<file path="config.mk">
export PLATFORM = ihp-sg13g2
export DESIGN_NAME = result_array_serializer
export DESIGN_NICKNAME = d
export VERILOG_FILES = /design/src/rtl/result_array_serializer.sv
export SDC_FILE = /design/constraint.sdc
export NUM_CORES = 1
export LEC_CHECK = 0
export BUFFER_PORTS_ARGS = -buffer_cell sg13g2_buf_2
export CAP_MARGIN = 20
export CORE_UTILIZATION = 40
export DETAILED_ROUTE_END_ITERATION = 8
export SLEW_MARGIN = 20
export SYNTH_ARGS = -nofsm -noshare
export SYNTH_HDL_FRONTEND = slang
export SYNTH_SLANG_ARGS = --single-unit
</file>
<file path="constraint.sdc">
create_clock -name clk -period 1.4 [get_ports clk]
set_clock_uncertainty 0.05 [all_clocks]
set_input_delay 0.28 -clock clk [delete_from_list [all_inputs] [get_ports clk]]
set_output_delay 0.28 -clock clk [all_outputs]
set_load 0.02 [all_outputs]
</file>
<file path="src/rtl/result_array_serializer.sv">
// Buffers 4-element result frames from the array-returning operation block and
// streams them out one element per transfer with index, op tag and last marker.
module result_array_serializer #(
    parameter int FRAME_DEPTH = 2,
    parameter int DATA_W      = 8
) (
    input  logic              clk,
    input  logic              rst_n,
    input  logic [DATA_W-1:0] result_array [0:3],
    input  logic              result_valid,
    input  logic [1:0]        op_select,
    output logic              in_ready,
    output logic [DATA_W-1:0] out_data,
    output logic [1:0]        out_index,
    output logic [1:0]        out_op,
    output logic              out_last,
    output logic              out_valid,
    input  logic              out_ready,
    output logic [7:0]        drop_count
);

    localparam int PTR_W = (FRAME_DEPTH > 1) ? $clog2(FRAME_DEPTH) : 1;
    localparam int CNT_W = $clog2(FRAME_DEPTH + 1);

    typedef enum logic {
        S_EMPTY  = 1'b0,
        S_STREAM = 1'b1
    } state_t;

    state_t             state;
    state_t             state_next;
    logic [PTR_W-1:0]   wr_ptr;
    logic [PTR_W-1:0]   rd_ptr;
    logic [CNT_W-1:0]   count;
    logic [1:0]         elem_idx;

    logic [DATA_W-1:0]  mem_data [FRAME_DEPTH][4];
    logic [1:0]         mem_op   [FRAME_DEPTH];

    logic               push;
    logic               drop;
    logic               xfer;
    logic               frame_done;

    function automatic logic [7:0] sat_inc8(input logic [7:0] val);
        return (val == 8'hFF) ? val : val + 8'd1;
    endfunction

    // Fullness is judged on pre-edge occupancy, so a frame arriving while full
    // is dropped even if the head frame completes on the same edge.
    assign in_ready   = (count != CNT_W'(FRAME_DEPTH));
    assign push       = result_valid && in_ready && rst_n;
    assign drop       = result_valid && !in_ready && rst_n;
    assign xfer       = out_valid && out_ready;
    assign frame_done = xfer && (elem_idx == 2'd3);

    // Frame storage carries data only and is deliberately left unreset.
    always_ff @(posedge clk) begin
        if (push) begin
            for (int e = 0; e < 4; e++) begin
                mem_data[wr_ptr][e] <= result_array[e];
            end
            mem_op[wr_ptr] <= op_select;
        end
    end

    always_ff @(posedge clk or negedge rst_n) begin
        if (!rst_n) begin
            wr_ptr     <= '0;
            rd_ptr     <= '0;
            count      <= '0;
            elem_idx   <= 2'd0;
            drop_count <= 8'd0;
        end else begin
            if (push) begin
                wr_ptr <= wr_ptr + PTR_W'(1);
            end
            if (xfer) begin
                elem_idx <= elem_idx + 2'd1;
            end
            if (frame_done) begin
                rd_ptr <= rd_ptr + PTR_W'(1);
            end
            case ({push, frame_done})
                2'b10:   count <= count + CNT_W'(1);
                2'b01:   count <= count - CNT_W'(1);
                default: count <= count;
            endcase
            if (drop) begin
                drop_count <= sat_inc8(drop_count);
            end
        end
    end

    // Read-side state register
    always_ff @(posedge clk or negedge rst_n) begin
        if (!rst_n) begin
            state <= S_EMPTY;
        end else begin
            state <= state_next;
        end
    end

    // Leaves STREAM only when the last buffered frame finishes with no refill.
    always_comb begin
        state_next = state;
        case (state)
            S_EMPTY: begin
                if (push) begin
                    state_next = S_STREAM;
                end
            end
            S_STREAM: begin
                if (frame_done && !push && (count == CNT_W'(1))) begin
                    state_next = S_EMPTY;
                end
            end
            default: state_next = S_EMPTY;
        endcase
    end

    always_comb begin
        out_valid = 1'b0;
        out_data  = '0;
        out_index = 2'd0;
        out_op    = 2'd0;
        out_last  = 1'b0;
        if (state == S_STREAM) begin
            out_valid = 1'b1;
            out_data  = mem_data[rd_ptr][elem_idx];
            out_index = elem_idx;
            out_op    = mem_op[rd_ptr];
            out_last  = (elem_idx == 2'd3);
        end
    end

endmodule

</file>
Word-level counts from Yosys, hierarchy flattened
Memory sizes are Yosys's and may differ from the RTL's.
Cells that the tools add are included.
Widths: inputs -> output; s select.
Word-level totals
  bits in latches: 0
  bits in writable memories: 68
  memories: 2
  flip-flop bits (word level): 15
  logic and storage cells: 49
  output and inout port bits: 23
  bits in read-only memories: 0
  input bits: 38
Cells by class
  muxes and demuxes: 13
  reduce and logical (&&, ||, !) cells: 12
  multipliers: 0
  shifts and indexed selects: 0
  bitwise logic cells: 3
  divide/modulo/power cells: 0
  eq/ne operators: 6
  $add $sub $neg: 6
  order comparisons: 1
Memory list
  mem_data: words 2, bits a word 32, read ports 1, clocked after memory_dff 0, write ports 1, RTL line 37  | logic [DATA_W-1:0] mem_data [FRAME_DEPTH][4];
  mem_op: words 2, bits a word 2, read ports 1, clocked after memory_dff 0, write ports 1, RTL line 38  | logic [1:0] mem_op [FRAME_DEPTH];
Operators by type and width (count)
  $mux 8: 3
  $bmux 8 s2: 1
  $add 8x1->8 const B: 1
  $eq 8x8->1 const B: 1
  $logic_and 1x1->1: 8
  $mux 1: 5
  $add 2x1->2 const B: 2
  $eq 2x1->1 const B: 2
  $eq 2x2->1 const B: 2
  $mux 2: 2
  $pmux 2 s2: 1
  $ge 3x3->1 const B: 1
  $not 2->3: 1
  $add 1x1->1 const B: 2
  $logic_not 1->1: 2
  $ne 2x2->1 const B: 1
  $not 1->1: 2
  $pmux 1 s2: 1
  $reduce_and 2->1: 1
  $reduce_bool 2->1: 1
  $sub 2x1->2 const B: 1

Logic depth before layout (Yosys ltp)
  depth after elaboration: 8
  depth in mapped cells: 6
  gate-level depth less buffers: 4

Least setup slack after synthesis
OpenSTA, ideal clock, no wires.
  path type: register -> output
  start: register elem_idx[1]
  end: output port out_data[2]
  cell stages (with the launch flop): 6
  path buffers: 2
  path slack: 0.246 ns
  data required time: 1.070 ns
  arrival time: 0.824 ns
  path through: dfrbpq_1 -> buf_8 -> buf_1 -> mux2_1 -> o21ai_1 -> nor3_1
On the way
  cells in the longest elaborated chain, start to end: 5
Ends and longest elaborated chain
  from (decl): RTL line 35  | logic [1:0] elem_idx;
  from (signal assigned): RTL line 79  | elem_idx <= elem_idx + 2'd1;
  $not 2->3 (implied by the code): RTL line 130  | out_data = mem_data[rd_ptr][elem_idx];
  $bmux 8 s2: RTL line 130
  $mux 8 (implied by the code) (2 in a row): RTL line 130
  $mux 8: RTL line 128  | if (state == S_STREAM) begin
  to (decl): RTL line 13  | output logic [DATA_W-1:0] out_data,
No other way between the ends. The select of a mux whose other input is x is not followed.

Final worst setup path
  start: register rd_ptr
  end: output port out_data[5]
On the way
  cells in the longest elaborated chain, start to end: 5
Ends and longest elaborated chain
  from (decl): RTL line 33  | logic [PTR_W-1:0] rd_ptr;
  from (signal assigned): RTL line 82  | rd_ptr <= rd_ptr + PTR_W'(1);
  $mem_v2 2x32
  $bmux 8 s2: RTL line 130
  $mux 8 (implied by the code) (2 in a row): RTL line 130
  $mux 8: RTL line 128
No other way between the ends. The select of a mux whose other input is x is not followed.

==> results.json <==
{
  "slew_headroom": 0.884,
  "drv_cap": 0,
  "rows": 35,
  "dieArea_um2": 28500,
  "insertion_delay_ns": 0.33,
  "tns_ns": -0.746,
  "dp_slack_ns": 0.0669,
  "synthFlopType": "dfrbpq_1",
  "ys_top_cells_by_count": "dfrbpq_1, mux2_1, nand2_1",
  "dpl.hpwl_mm": 8.98,
  "timing.final.crit_share": 1.09,
  "worst-r2r-setup-slack_ns": 0.15,
  "drc": 0,
  "critPathArrivalTime_ns": 1.19,
  "drv_fanout": 1,
  "nNetsFinal": 498,
  "fin_util": 0.503,
  "clock-sinks": 83,
  "clkTransAtPathRegs_ns": 0.03,
  "fp.dieW_um": 169,
  "power_mw": 10.1,
  "layout-drive-gt1-share": 0.263,
  "peakVddDrop_uv": 11500,
  "io_buffer_count": 60,
  "post_dp_cell_area_um2": 8180,
  "fin_ws_ns": -0.122,
  "firstDrtPassIters": 4,
  "hold_violations": 0,
  "cp_max_fo": 8,
  "diodes": 0,
  "violations": "max-fanout violations, negative setup slack",
  "synth_area_um2": 7180,
  "cts_tree": "built",
  "ys_types": 31,
  "area_growth_pct": 23.7,
  "synth-seq-cells": 83,
  "antenna_found_initial": 0,
  "holdWs_ns": 0.0952,
  "first_global_vias": 2758,
  "io_pins": 61,
  "die_h_um": 169,
  "syn_area_per_cell_um2": 24.6,
  "end_kind": "primary output",
  "rsz0062_at_grt": "true",
  "gr-total-overflow": 0,
  "stdcell_count": 471,
  "wirelength_mm": 11.6,
  "grt_pass1_wl_mm": 18.3,
  "power.leakage_nw": 606,
  "max-clock-path-buffers": 2,
  "synth_top_area_cell": "dfrbpq_1",
  "yosys.area.top_type_share": 0.566,
  "initial_core_util": 0.407,
  "design_area_um2": 8880,
  "cp.required_ns": 1.07,
  "yosysSeqAreaShare": 0.566,
  "ctsHoldBuffers": 0,
  "finalWeightedCongestion": 0.486,
  "worst_setup_path_start_kind": "flip-flop",
  "wl_per_cell_um": 24.6,
  "cts-root-buf": "buf_4",
  "synthTopCellsByArea": "dfrbpq_1, mux2_1, mux4_1",
  "vias": 2455,
  "numCtsBuffers": 17,
  "dr.first_iter.drc_count": 154,
  "worst_pin_slew_ns": 0.290,
  "core_area_um2": 17700,
  "drv_slew": 0,
  "synthMostInstantiatedCell": "dfrbpq_1",
  "taps": 0,
  "place_inst": 435,
  "hold_path.class": "in2reg",
  "min_period_ns": 1.52,
  "ant_nets": 0,
  "track_usage": 0.0580,
  "grt_start_max_net_pins": 17,
  "yosys_warnings": 1,
  "setup_viol": 8,
  "netlist_instances": 292,
  "cts_htree_levels": 4,
  "p_per_area_nw_per_um2": 1140,
  "outcome": "complete, but fails checks",
  "max_freq_mhz": 657,
  "vias_per_cell": 5.21,
  "worstSetupPathType": "reg2out"
}
[worst paths after layout]
path,startpoint,endpoint,cells past startpoint
max,rd_ptr,out_data[5],6
min,result_array[31],mem_data[0][31],2
max reg2reg,count[0],mem_data[1][21],5
min reg2reg,mem_data[1][20],mem_data[1][20],1
max in group asynchronous,rst_n,drop_count[7],2
min in group asynchronous,rst_n,count[0],2
[registers in the layout (all words and copies together), names as in the netlist]
register,count
mem_data,64
drop_count,8
mem_op,4
count,2
elem_idx,2
rd_ptr,1
state,1
wr_ptr,1
[where the power goes]
group	switching [mW]	total [mW]	internal, mW
Sequential	0.472	5.25	4.77
Combinational	1.40	3.34	1.95
Clock	0.625	1.51	0.888
Total	2.49	10.1	7.61
[placed cells by master (no fill, tap or decap), types with 2 or more instances in the layout]
cell	n
nand4_1	5
nor2_1	9
nand2_2	2
buf_1	15
nor3_1	3
mux2_1	74
dfrbpq_2	2
nor2b_1	3
xnor2_1	6
nand2_1	14
nand2b_2	2
nor3_2	7
nand2b_1	13
nor2_2	4
dfrbpq_1	81
inv_1	14
a22oi_1	2
and2_1	3
and4_1	2
tiehi	68
mux2_2	4
o21ai_1	8
nand3_1	7
a21oi_1	7
buf_8	24
and3_1	2
buf_2	71
mux4_1	9
buf_4	4
[kinds of logic after synthesis]
kind of cell | Yosys count | share of synthesized area
and+or+nand+nor | 78 | 0.0986
other | 1 | 0.00101
AOI/OAI and AO/OA | 19 | 0.0250
buffers and inverters | 18 | 0.0508
xor gates and xnor gates | 6 | 0.0121
muxes | 87 | 0.246
DFF | 83 | 0.566
[layout make-up]
cell class                      instances  area (um^2)
Clock buffer                           17          392
Clock inverter                         13         70.8
Fill cell                             996         8780
Inverter                                2         12.7
Multi-Input combinational cell        190         2810
Sequential cell                        83         4070
Tie cell                               68          494
Timing Repair Buffer                   98         1030
[repair_timing]
item / CTS / global route
setup buffers: 6 / 2
endpoints found under the setup margin: 8 / 19
gates cloned: 0 / 0
hold endpoints to repair: 0 / 0
pin swaps: 9 / 10
gates resized for setup: 27 / 8
[worst max-delay path: stages, from the launching register on]
cell,delay (ns)
dfrbpq_2,0.21
buf_16,0.10
buf_8,0.08
mux4_1,0.22
nor2_2,0.04
nor3_2,0.09
buf_2,0.12
[layer usage]
metal | up-vias | wire, um | GRT usage | share of wire
Metal4 | 0 | 118 | 0 | 0.010
Metal1 | 1393 | - | - | -
Metal5 | - | 0 | 0 | 0
Metal3 | 12 | 4890 | 0.0889 | 0.42
Metal2 | 1050 | 6570 | 0.150 | 0.57
(Power assumes the default switching activity.)
